<file path="src/rtl/alu_operand_sequencer_if.sv">
// Board-side bundle for the ALU operand sequencer: switches, button, ALU
// result/flags in, registered operands and captured result out.
interface alu_operand_sequencer_if #(
  parameter int COUNT_W = 8
);
  logic [3:0]         sw;
  logic               btn;
  logic [3:0]         alu_result;
  logic               alu_z, alu_c, alu_v, alu_s;
  logic [3:0]         op_a, op_b;
  logic [1:0]         op_sel;
  logic [3:0]         res_q, flags_q;
  logic [2:0]         state_q;
  logic               res_valid;
  logic [COUNT_W-1:0] op_count;

  modport master (
    output sw, btn, alu_result, alu_z, alu_c, alu_v, alu_s,
    input  op_a, op_b, op_sel, res_q, flags_q, state_q, res_valid, op_count
  );
  modport slave (
    input  sw, btn, alu_result, alu_z, alu_c, alu_v, alu_s,
    output op_a, op_b, op_sel, res_q, flags_q, state_q, res_valid, op_count
  );
endinterface

</file>
<file path="src/rtl/alu_operand_sequencer.sv">
// Button-driven operand/opcode capture for a 4-bit combinational ALU, with a
// registered result and flag snapshot taken one settle cycle after launch.
module alu_operand_sequencer #(
  parameter int DEBOUNCE_CYCLES = 500000,
  parameter int COUNT_W         = 8
) (
  input  logic clk,
  input  logic rst,
  alu_operand_sequencer_if.slave bus
);
  localparam int CW = (DEBOUNCE_CYCLES > 1) ? $clog2(DEBOUNCE_CYCLES) : 1;

  localparam logic [2:0] LOAD_A  = 3'd0;
  localparam logic [2:0] LOAD_B  = 3'd1;
  localparam logic [2:0] LOAD_OP = 3'd2;
  localparam logic [2:0] EXEC    = 3'd3;
  localparam logic [2:0] CAPTURE = 3'd4;
  localparam logic [2:0] SHOW    = 3'd5;

  logic               btn_m, btn_s, btn_db, btn_db_d, press;
  logic [CW-1:0]      db_cnt;
  logic [2:0]         state;
  logic [3:0]         a_r, b_r, res_r, flg_r;
  logic [1:0]         sel_r;
  logic               vld_r;
  logic [COUNT_W-1:0] cnt_r;

  // Two-flop synchronizer, run-length debounce, and rising-edge press pulse
  always_ff @(posedge clk or posedge rst) begin
    if (rst) begin
      btn_m    <= 1'b0;
      btn_s    <= 1'b0;
      btn_db   <= 1'b0;
      btn_db_d <= 1'b0;
      press    <= 1'b0;
      db_cnt   <= '0;
    end else begin
      btn_m    <= bus.btn;
      btn_s    <= btn_m;
      btn_db_d <= btn_db;
      press    <= btn_db & ~btn_db_d;
      if (btn_s == btn_db) begin
        db_cnt <= '0;
      end else if (db_cnt == CW'(DEBOUNCE_CYCLES - 1)) begin
        btn_db <= btn_s;
        db_cnt <= '0;
      end else begin
        db_cnt <= db_cnt + CW'(1);
      end
    end
  end

  // EXEC/CAPTURE never look at press, so a pulse there is simply lost
  always_ff @(posedge clk or posedge rst) begin
    if (rst) begin
      state <= LOAD_A;
      a_r   <= '0;
      b_r   <= '0;
      sel_r <= '0;
      res_r <= '0;
      flg_r <= '0;
      vld_r <= 1'b0;
      cnt_r <= '0;
    end else begin
      case (state)
        LOAD_A: if (press) begin
          a_r   <= bus.sw;
          vld_r <= 1'b0;
          state <= LOAD_B;
        end
        LOAD_B: if (press) begin
          b_r   <= bus.sw;
          state <= LOAD_OP;
        end
        LOAD_OP: if (press) begin
          sel_r <= bus.sw[1:0];
          state <= EXEC;
        end
        EXEC: state <= CAPTURE;
        CAPTURE: begin
          res_r <= bus.alu_result;
          flg_r <= {bus.alu_z, bus.alu_c, bus.alu_v, bus.alu_s};
          vld_r <= 1'b1;
          cnt_r <= cnt_r + COUNT_W'(1);
          state <= SHOW;
        end
        SHOW: if (press) state <= LOAD_A;
        default: state <= LOAD_A;
      endcase
    end
  end

  assign bus.op_a      = a_r;
  assign bus.op_b      = b_r;
  assign bus.op_sel    = sel_r;
  assign bus.res_q     = res_r;
  assign bus.flags_q   = flg_r;
  assign bus.state_q   = state;
  assign bus.res_valid = vld_r;
  assign bus.op_count  = cnt_r;
endmodule

</file>
<file path="src/flat_wrapper.sv">
// flat-port wrapper written by rule: the top's interface ports become plain ports
module alu_operand_sequencer_flat 
#(
  parameter int DEBOUNCE_CYCLES = 500000,
  parameter int COUNT_W         = 8
)
  (clk, rst, bus_sw, bus_btn, bus_alu_result, bus_alu_z, bus_alu_c, bus_alu_v, bus_alu_s, bus_op_a, bus_op_b, bus_op_sel, bus_res_q, bus_flags_q, bus_state_q, bus_res_valid, bus_op_count);
  alu_operand_sequencer_if #(.COUNT_W(COUNT_W)) bus_i ();
  input  logic clk;
  input  logic rst;
  input wire logic [$bits(bus_i.sw)-1:0] bus_sw;
  input wire logic [$bits(bus_i.btn)-1:0] bus_btn;
  input wire logic [$bits(bus_i.alu_result)-1:0] bus_alu_result;
  input wire logic [$bits(bus_i.alu_z)-1:0] bus_alu_z;
  input wire logic [$bits(bus_i.alu_c)-1:0] bus_alu_c;
  input wire logic [$bits(bus_i.alu_v)-1:0] bus_alu_v;
  input wire logic [$bits(bus_i.alu_s)-1:0] bus_alu_s;
  output wire logic [$bits(bus_i.op_a)-1:0] bus_op_a;
  output wire logic [$bits(bus_i.op_b)-1:0] bus_op_b;
  output wire logic [$bits(bus_i.op_sel)-1:0] bus_op_sel;
  output wire logic [$bits(bus_i.res_q)-1:0] bus_res_q;
  output wire logic [$bits(bus_i.flags_q)-1:0] bus_flags_q;
  output wire logic [$bits(bus_i.state_q)-1:0] bus_state_q;
  output wire logic [$bits(bus_i.res_valid)-1:0] bus_res_valid;
  output wire logic [$bits(bus_i.op_count)-1:0] bus_op_count;
  assign bus_i.sw = bus_sw;
  assign bus_i.btn = bus_btn;
  assign bus_i.alu_result = bus_alu_result;
  assign bus_i.alu_z = bus_alu_z;
  assign bus_i.alu_c = bus_alu_c;
  assign bus_i.alu_v = bus_alu_v;
  assign bus_i.alu_s = bus_alu_s;
  assign bus_op_a = bus_i.op_a;
  assign bus_op_b = bus_i.op_b;
  assign bus_op_sel = bus_i.op_sel;
  assign bus_res_q = bus_i.res_q;
  assign bus_flags_q = bus_i.flags_q;
  assign bus_state_q = bus_i.state_q;
  assign bus_res_valid = bus_i.res_valid;
  assign bus_op_count = bus_i.op_count;
  alu_operand_sequencer #(.DEBOUNCE_CYCLES(DEBOUNCE_CYCLES), .COUNT_W(COUNT_W)) u_core (.clk(clk), .rst(rst), .bus(bus_i));
endmodule
</file>
<file path="config.mk">
export PLATFORM = ihp-sg13g2
export DESIGN_NAME = alu_operand_sequencer_flat
export DESIGN_NICKNAME = d
export VERILOG_FILES = /design/src/rtl/alu_operand_sequencer_if.sv /design/src/rtl/alu_operand_sequencer.sv /design/src/flat_wrapper.sv
export SDC_FILE = /design/constraint.sdc
export NUM_CORES = 1
export LEC_CHECK = 0
export BUFFER_PORTS_ARGS = -buffer_cell sg13g2_buf_2
export CAP_MARGIN = 10
export CORE_MARGIN = 22
export CORE_UTILIZATION = 50
export CTS_CLUSTER_SIZE = 8
export DETAILED_ROUTE_END_ITERATION = 10
export PLACE_DENSITY = 0.85
export SLEW_MARGIN = 20
export SYNTH_ARGS = -nofsm -noshare
export SYNTH_HDL_FRONTEND = slang
export SYNTH_SLANG_ARGS = --single-unit
</file>
<file path="constraint.sdc">
create_clock -name clk -period 3.3 [get_ports clk]
set_input_delay 0.165 -clock clk [delete_from_list [all_inputs] [get_ports clk]]
set_output_delay 0.165 -clock clk [all_outputs]
set_load 0.1 [all_outputs]
</file>
==> flow_summary.json, run 1 <==
{
  "outcome": "finished clean",
  "syn_inst": 197,
  "synth_flop_cell": "dfrbpq_1",
  "fin_setup_tns_ns": 0,
  "first_pass_iters": 4,
  "hp-class": "in -> reg",
  "final-instance-count-excl-fill": 262,
  "core_area_sq_um": 8360,
  "synth.area.top_cells": "dfrbpq_1, mux2_1, xnor2_1, nor2_1, nor3_1",
  "ir_worst_vdd_uv": 2150,
  "maxCapViolCount": 0,
  "num_vias": 1591,
  "num_tap_cells": 0,
  "n_antenna_cell": 0,
  "grt_pass1_vias": 1628,
  "wl_metal2_mm": 3.86,
  "rsz0062_at_grt": "no",
  "dp_cells": 250,
  "start_util_pct": 51.0,
  "synth_seq_cells": 54,
  "metal3_wirelength_mm": 2.84,
  "drc_errors": 0,
  "setup_violations": 0,
  "ys_seq_area_share_pct": 62.1,
  "die_w_microns": 136,
  "period_share_pct": 39.1,
  "cp.required_ns": 3.39,
  "worstSetupEndpointType": "flop",
  "worstSkewPairLatency_ns": 0.23,
  "dp_hpwl_mm": 5.40,
  "area_growth_pct": 14.6,
  "ys_types": 23,
  "critPathLaunchType": "flop",
  "place_area_sq_um": 4730,
  "syn_area_sq_um": 4260,
  "die_area_sq_um": 18600,
  "power.density_nw_per_um2": 245,
  "crit_type": "reg -> reg",
  "max_slew_margin_pct": 83.6,
  "synth_top_cell_by_area": "dfrbpq_1",
  "p_total_mw": 1.19,
  "cts_sinks": 54,
  "cts_tree": "done",
  "synth_area_per_cell_sq_um": 21.6,
  "overflow": 0,
  "grt_usage_pct": 5.26,
  "die_h_microns": 136,
  "path_clk_slew_ns": 0.05,
  "cts_setup_buffers": 0,
  "nets": 277,
  "grt_start_max_net_pins": 9,
  "syn-num-nets": 212,
  "holdPathStages": 2,
  "yosysWarnings": 1,
  "htree_num_levels": 3,
  "root_buffer": "buf_4",
  "gp_congestion": 0.509,
  "nFillCells": 442,
  "ant_nets": 0,
  "routed_wl_mm": 6.83,
  "grt_pass1_wl_mm": 10.5,
  "skew_ns": 0.00619,
  "fanout_violations": 0,
  "ys_top_cells_by_count": "dfrbpq_1, mux2_1, xnor2_1",
  "wl_per_cell_microns": 26.0,
  "max_freq_ghz": 0.775,
  "rows": 24,
  "leakage_nw": 240,
  "worst_r2r_path_depth": 4,
  "drt-initial-drc-count": 79,
  "layout-drive-gt1-share_pct": 22.5,
  "wl_metal4_microns": 130,
  "clock_path_buffers": 2,
  "drv_slew": 0,
  "antenna_found_initial": 0,
  "final_cell_area_sq_um": 4880,
  "io_pins": 45,
  "synth_most_common_cell": "dfrbpq_1",
  "fin_crit_ns": 1.29,
  "tightest_slew_ns": 0.411,
  "cp_max_fo": 7,
  "numCtsBuffers": 9,
  "port_buffers": 44,
  "cp_data_arrival_time_ns": 1.38,
  "synth_top_area_share_pct": 62.1,
  "viasPerCell": 6.07,
  "hold_viol": 0
}
-- metrics by stage --
stage | utilization (%) | hold slack, ns | worst slack [ns]
after global placement | 56.5 | 0.184 | 2.09
after floorplan | - | 0.184 | 1.98
after detailed placement | 56.5 | 0.191 | 2.04
after global routing | 58.4 | 0.0974 | 1.90
after CTS | 58.2 | 0.00648 | 2.03
final | 58.4 | 0.121 | 2.01
-- what timing repair did --
item,4_1_cts,5_1_grt
hold endpoints to repair,0,1
resized for setup,0,0
hold buffers,0,1
-- power breakdown --
group | internal [mW] | switching (mW) | total (mW)
Combinational | 0.0174 | 0.0507 | 0.0682
Sequential | 0.888 | 0.00565 | 0.894
Clock | 0.102 | 0.130 | 0.233
Total | 1.01 | 0.186 | 1.19
-- cell type report --
type	count	area (sq um)	share of cell area [%]
multi-input combinational	130	1540	31.5
sequential	54	2650	54.2
inverter	10	54.4	1.11
clock inverter	2	10.9	0.223
clock buffer	9	131	2.67
timing repair buffer	57	503	10.3
-- routing by layer --
metal | vias up | GRT usage [%] | part of all wire (%)
Metal1 | 858 | - | -
Metal2 | 708 | 14.2 | 56
Metal3 | 25 | 7.71 | 42
Metal4 | 0 | 0 | 1.9
Metal5 | - | 0 | 0
-- path summary, 6_finish.rpt --
| kind | startpoint | end | slack (ns) |
|---|---|---|---|
| setup / recovery | u_core.db_cnt[9]$_DFF_PP0_ | u_core.db_cnt[18]$_DFF_PP0_ | 2.01 |
| setup reg to reg | u_core.db_cnt[9]$_DFF_PP0_ | u_core.db_cnt[18]$_DFF_PP0_ | 2.01 |
| hold / removal | bus_alu_s | u_core.bus.flags_q[0]$_DFFE_PP0P_ | 0.12 |
| hold reg to reg | u_core.btn_m$_DFF_PP0_ | u_core.btn_s$_DFF_PP0_ | 0.20 |
| max in group asynchronous | rst | u_core.db_cnt[14]$_DFF_PP0_ | 2.45 |
| min in group asynchronous | rst | u_core.btn_db_d$_DFF_PP0_ | 0.29 |
-- cells by family (layout without fill, tap and decap cells) --
| group | count (synthesis) | count (layout) | share of synthesized area [%] |
|---|---|---|---|
| flip-flops | 54 | 54 | 62.1 |
| buffers and inverters | 13 | 78 | 1.79 |
| multiplexers | 20 | 20 | 8.51 |
| AND/OR/NAND/NOR | 78 | 78 | 17.8 |
| AO/OA/AOI/OAI | 8 | 8 | 1.70 |
| XOR/XNOR | 24 | 24 | 8.17 |
-- critical path, stage by stage (launching register included) --
cell and delay, ns:
dfrbpq_1 0.22, nand4_1 0.38, nor3_1 0.20, mux2_1 0.20, nor4_1 0.14
-- sequential cells by signal, summed over array words and instances, names as in the netlist, 2 cells and up --
name,count
u_core.db_cnt,19
u_core.bus.op_sel,2
u_core.bus.res_q,4
u_core.bus.state_q,3
u_core.bus.op_count,8
u_core.bus.op_b,4
u_core.bus.op_a,4
u_core.bus.flags_q,4
-- cells in the final DEF (no fill, tap or decap) --
master,synthesis,routed
a21oi_1,3,3
and2_1,2,2
and4_1,3,3
buf_1,3,12
buf_2,0,44
buf_4,0,9
dfrbpq_1,54,54
dlygate4sd3_1,0,1
inv_1,10,12
mux2_1,20,20
nand2_1,9,9
nand2_2,1,1
nand3_1,7,7
nand3b_1,2,2
nand4_1,7,7
nor2_1,17,17
nor2b_1,4,4
nor3_1,13,13
nor4_1,6,6
nor4_2,3,3
o21ai_1,5,5
or2_1,2,2
or2_2,1,1
or4_2,1,1
xnor2_1,19,19
xor2_1,5,5
Note: power is estimated with default switching activity, not from simulation.
==> inputs of run 2 (changes only) <==
Settings changed: ABC_AREA from default to 1.
Clock period 3.3 ns to 1.25 ns, I/O delays scaled along.
==> run 2 against run 1 <==
The run now ends with setup timing unresolved. Flip-flop and latch count did not move. Critical path depth rose by 7. Register-to-register slack got worse by 2.1 ns. Non-clock buffer count rose by 18. Core utilization rose by 4.8 points. Fmax fell by 6.5%. Routed wire length fell by 2.4%.
==> flow_summary.json, run 2 <==
{
  "core_area_sq_um": 7800,
  "tightest_slew_ns": 0.228,
  "path_clk_slew_ns": 0.05,
  "crit_path_top_delay_cell": "dfrbpq_2",
  "viasPerCell": 5.63,
  "cts_sinks": 54,
  "worstHoldEndpoint": "u_core.bus.op_a[2]$_DFFE_PP0P_",
  "start_util_pct": 51.9,
  "synth_most_common_cell": "dfrbpq_1",
  "syn-num-nets": 224,
  "max_slew_margin_pct": 90.9,
  "worstSetupEndpointType": "flop",
  "syn_inst": 209,
  "ys_types": 23,
  "synth.area.top_cells": "dfrbpq_1, nand2_1, nor2_1, mux2_1, inv_1",
  "yosysWarnings": 1,
  "slowest_delay_ns": 0.22,
  "dp_hpwl_mm": 5.08,
  "wl_metal2_mm": 3.58,
  "crit_type": "reg -> reg",
  "drv_slew": 0,
  "place_area_sq_um": 4630,
  "synth_area_per_cell_sq_um": 19.4,
  "ant_nets": 0,
  "synth_top_area_share_pct": 65.4,
  "fanout_violations": 0,
  "max_freq_ghz": 0.725,
  "mostFrequentLayoutCells": "buf_2, dfrbpq_1, buf_1",
  "overflow": 0,
  "cp_common_cell": "nor3_2",
  "setup_ws_ns": -0.130,
  "drc_errors": 0,
  "cpLargestDelayFamily": "simple AND/OR/NAND/NOR gates",
  "wl_per_cell_microns": 22.6,
  "drt-initial-drc-count": 125,
  "crit_buf_inv": 3,
  "hp-class": "in -> reg",
  "cp_data_arrival_time_ns": 1.49,
  "holdPathStages": 3,
  "die_h_microns": 134,
  "worstHoldStart": "bus_sw[2]",
  "hold_viol": 0,
  "die_w_microns": 134,
  "ys_seq_area_share_pct": 65.4,
  "cts_tree": "done",
  "gp_congestion": 0.520,
  "numCtsBuffers": 9,
  "root_buffer": "buf_4",
  "leakage_nw": 209,
  "rsz0062_at_grt": "yes",
  "io_pins": 45,
  "rows": 23,
  "skew_ns": 0.00540,
  "violations": "setup timing",
  "reg2reg_from": "u_core.db_cnt[2]$_DFF_PP0_",
  "setup_violations": 7,
  "worstSkewPairLatency_ns": 0.23,
  "power.density_nw_per_um2": 625,
  "metal3_wirelength_mm": 3.02,
  "fin_crit_ns": 1.38,
  "nets": 307,
  "nFillCells": 379,
  "antenna_found_initial": 0,
  "largest_reg_flops": 19,
  "outcome": "complete, but fails checks",
  "final-instance-count-excl-fill": 295,
  "worst_r2r_path_depth": 11,
  "rrSetupSlack_ns": -0.13,
  "cp_max_fo": 4,
  "synth_seq_cells": 54,
  "routed.top_layer": "Metal4",
  "routed_wl_mm": 6.66,
  "grt_usage_pct": 5.24,
  "path_cells": "inv_8, nor3_2, nand4_1, nor3_2, nand4_1, buf_4, nor3_2, inv_2, nor2b_2, nor2_2, nor2_2",
  "ys_top_cells_by_count": "dfrbpq_1, nand2_1, inv_1, nor2_1, nor3_1",
  "top_register": "u_core.db_cnt",
  "ir_worst_vdd_uv": 4520,
  "maxCapViolCount": 0,
  "first_pass_iters": 4,
  "die_area_sq_um": 17900,
  "syn_area_sq_um": 4050,
  "synth_top_cell_by_area": "dfrbpq_1",
  "dp_cells": 272,
  "area_growth_pct": 22.0,
  "num_vias": 1660,
  "grt_pass1_vias": 1747,
  "clock_path_buffers": 2,
  "worstReg2RegEnd": "u_core.db_cnt[17]$_DFF_PP0_",
  "grt_start_max_net_pins": 9,
  "n_antenna_cell": 0,
  "final_cell_area_sq_um": 4940,
  "crit_path_start": "u_core.db_cnt[2]$_DFF_PP0_",
  "port_buffers": 44,
  "layout-drive-gt1-share_pct": 30.5,
  "synth_flop_cell": "dfrbpq_1",
  "num_tap_cells": 0,
  "period_share_pct": 110,
  "grt_pass1_wl_mm": 10.6,
  "critPathLaunchType": "flop",
  "wl_metal4_microns": 63,
  "htree_num_levels": 3,
  "cp.required_ns": 1.36
}
-- run 2: cell types whose count changed after synthesis, moves of 4 or more --
cell     delta
inv_1      +14
mux2_1     -11
nand2_1    +18
nand4_1     -4
nor2_1      +7
nor3_2      +4
o21ai_1     +8
xnor2_1    -15
-- run 2: where the power goes --
part | switching [mW] | internal [mW]
Clock | 0.358 | 0.297
Combinational | 0.0905 | 0.0399
Sequential | 0.00879 | 2.29
-- run 2: cell families after synthesis --
kind of cell	count (synthesis)	synth area share [%]
AOI/OAI and AO/OA	17	3.85
xor gates and xnor gates	8	2.87
buffers and inverters	29	4.39
DFF	54	65.4
muxes	9	4.03
and+or+nand+nor	92	19.5
-- run 2: per-stage QoR --
step / total power, mW / worst slack [ns] / hold WS, ns / util [%] / TNS [ns]
after floorplan: 2.42 / -0.0902 / 0.0947 / - / -0.394
after global placement: 2.46 / 0.0236 / 0.155 / 59.4 / 0
after detailed placement: 2.46 / -0.0770 / 0.154 / 59.4 / -0.244
after CTS: 3.11 / -0.115 / 0.0132 / 62.6 / -0.536
after global routing: 3.17 / -0.233 / 0.0125 / 63.3 / -1.47
final: 3.09 / -0.130 / 0.0229 / 63.3 / -0.749
-- run 2: worst max path at each step --
| stage | endpoint | cells past startpoint |
|---|---|---|
| 4_1_cts | u_core.db_cnt[17]$_DFF_PP0_ | 11 |
| 3_3_place_gp | u_core.db_cnt[18]$_DFF_PP0_ | 10 |
| 2_1_floorplan | u_core.db_cnt[17]$_DFF_PP0_ | 10 |
| 6_report | u_core.db_cnt[17]$_DFF_PP0_ | 11 |
| 5_1_grt | u_core.db_cnt[18]$_DFF_PP0_ | 9 |
| 3_5_place_dp | u_core.db_cnt[18]$_DFF_PP0_ | 10 |
-- run 2: area by class of cell --
class                      count  area, sq um  area share (%)
sequential                    54         2660            53.8
multi-input combinational    126         1280            25.8
timing repair buffer          75          680            13.8
inverter                      26          161            3.27
clock buffer                  12          152            3.09
clock inverter                 2         10.9           0.221
-- run 2: metal layers --
metal,vias up,global-route usage [%]
Metal1,892,-
Metal2,756,12.9
Metal3,12,8.62
Metal4,0,0
Metal5,-,0
-- run 2: worst reg2reg max path: stages (launching register included) --
cell and delay (ns):
dfrbpq_2 0.22, inv_8 0.03, nor3_2 0.12, nand4_1 0.17, nor3_2 0.11, nand4_1 0.14
buf_4 0.12, nor3_2 0.15, inv_2 0.07, nor2b_2 0.07, nor2_2 0.04, nor2_2 0.04
-- run 2: timing repair --
item,CTS,global route
hold buffers,1,0
cloned,0,0
pin swaps,5,4
endpoints found under the hold margin,1,0
setup buffers,7,4
endpoints found under the setup margin,7,12
resized for setup,5,12
==> inputs of run 3 (changes only) <==
Settings changed: CORE_UTILIZATION 50 to 30, PLACE_DENSITY 0.85 to 0.59.
==> run 3 against run 2 <==
First-iteration DRC count shrank 64%. Non-clock buffer count grew 10. Sequential power is essentially flat. Routed wire length grew 2.7%. Core utilization shrank 25 points. Highest routed layer unchanged. Register-to-register slack gained 0.06 ns. Cell count grew 4.1%. Sequential share of layout area shrank 1.0 points. The run still ends with setup timing unresolved.
==> flow_summary.json, run 3 (same netlist as run 2, synthesis figures left out) <==
{
  "start_util_pct": 30.9,
  "power.density_nw_per_um2": 623,
  "crit_type": "reg -> reg",
  "leakage_nw": 528,
  "wl_metal4_microns": 2,
  "fin_crit_ns": 1.32,
  "htree_num_levels": 3,
  "hp-class": "in -> reg",
  "die_h_microns": 160,
  "nFillCells": 842,
  "antenna_found_initial": 0,
  "fin_util_pct": 38.4,
  "place_area_sq_um": 4640,
  "cts_tree": "done",
  "io_pins": 45,
  "violations": "setup timing",
  "die_w_microns": 160,
  "viasPerCell": 5.35,
  "ir_worst_vdd_uv": 7260,
  "clock_path_buffers": 2,
  "top_register": "u_core.db_cnt",
  "cts_sinks": 54,
  "mostFrequentLayoutCells": "dfrbpq_1, buf_2, buf_1",
  "worstSkewPairLatency_ns": 0.24,
  "rsz0062_at_grt": "yes",
  "num_vias": 1642,
  "max_slew_margin_pct": 91.0,
  "routed_wl_mm": 6.85,
  "wl_per_cell_microns": 22.3,
  "grt_pass1_vias": 1692,
  "fin_setup_tns_ns": -0.153,
  "gp_congestion": 0.513,
  "num_tap_cells": 0,
  "area_growth_pct": 24.4,
  "maxCapViolCount": 0,
  "cp_data_arrival_time_ns": 1.44,
  "nets": 317,
  "largest_reg_flops": 19,
  "outcome": "complete, but fails checks",
  "final_cell_area_sq_um": 5030,
  "first_pass_iters": 4,
  "hold_viol": 0,
  "grt_start_max_net_pins": 9,
  "critPathLaunchType": "flop",
  "period_share_pct": 105,
  "layout-drive-gt1-share_pct": 27.0,
  "grt_usage_pct": 3.77,
  "skew_ns": 0.00582,
  "numCtsBuffers": 9,
  "metal3_wirelength_mm": 3.21,
  "setup_ws_ns": -0.0684,
  "worstSetupEndpointType": "flop",
  "grt_pass1_wl_mm": 10.8,
  "max_freq_ghz": 0.758,
  "dp_hpwl_mm": 5.13,
  "ant_nets": 0,
  "wl_metal2_mm": 3.63,
  "root_buffer": "buf_4",
  "setup_violations": 5,
  "tightest_slew_ns": 0.227,
  "drc_errors": 0,
  "drt-initial-drc-count": 45,
  "hold_slack_ns": 0.0217,
  "cp.required_ns": 1.37,
  "p_total_mw": 3.14,
  "fanout_violations": 0,
  "final_common_cell": "dfrbpq_1",
  "n_antenna_cell": 0,
  "drv_slew": 0,
  "path_clk_slew_ns": 0.05,
  "cp_max_fo": 4,
  "port_buffers": 44,
  "die_area_sq_um": 25700,
  "rows": 30,
  "core_area_sq_um": 13100,
  "overflow": 0
}
run 3: final timing paths:
check,start,end,slack [ns],depth (start not counted)
max in group asynchronous,rst,u_core.bus.op_a[3]$_DFFE_PP0P_,0.74,4
min,bus_alu_result[3],u_core.bus.res_q[3]$_DFFE_PP0P_,0.02,2
max reg2reg,u_core.db_cnt[2]$_DFF_PP0_,u_core.db_cnt[15]$_DFF_PP0_,-0.07,11
max,u_core.db_cnt[2]$_DFF_PP0_,u_core.db_cnt[15]$_DFF_PP0_,-0.07,11
min in group asynchronous,rst,u_core.bus.op_sel[0]$_DFFE_PP0P_,0.22,3
min reg2reg,u_core.btn_m$_DFF_PP0_,u_core.btn_s$_DFF_PP0_,0.20,0
run 3: layer usage:
| layer | up-vias | track usage [%] | share of wire [%] |
|---|---|---|---|
| Metal2 | 723 | 8.66 | 53 |
| Metal3 | 2 | 6.61 | 47 |
| Metal4 | 0 | 0 | 0.029 |
| Metal1 | 917 | - | - |
| Metal5 | - | 0 | 0 |
run 3: through the flow:
step | cells | setup WS [ns]
floorplan | 209 | -0.0902
global placement | 273 | -0.00256
detailed placement | 273 | -0.0166
CTS | 292 | -0.0342
global route | 307 | -0.182
finish | 307 | -0.0684
run 3: final cells by class:
| class | instances | area [sq um] | area share (%) |
|---|---|---|---|
| clock inverters | 2 | 10.9 | 0.216 |
| multi-input cells | 126 | 1260 | 25.1 |
| flip-flops and latches | 54 | 2660 | 52.8 |
| repair buffers | 85 | 778 | 15.5 |
| inverters | 26 | 158 | 3.14 |
| clock buffers | 14 | 167 | 3.32 |
run 3: worst max-delay path: stages, from the launching register on:
cell and delay (ns):
dfrbpq_2 0.23, inv_8 0.03, nor3_2 0.10, nand4_1 0.15
nor3_2 0.11, nand4_1 0.11, buf_4 0.11, buf_1 0.08
nor3_2 0.10, and2_1 0.12, nor2_1 0.04, nor2_1 0.04
run 3: what timing repair did:
action | 4_1_cts | 5_1_grt
pin swaps | 1 | 7
setup buffers | 1 | 13
hold buffers | 2 | 4
gates resized for setup | 1 | 7
endpoints found under the hold margin | 2 | 4
endpoints found under the setup margin | 3 | 11
run 3: power by group:
| part | total [mW] | internal [mW] | switching (mW) |
|---|---|---|---|
| registers | 2.30 | 2.29 | 0.00795 |
| logic | 0.143 | 0.0506 | 0.0924 |
| clock network | 0.695 | 0.315 | 0.379 |
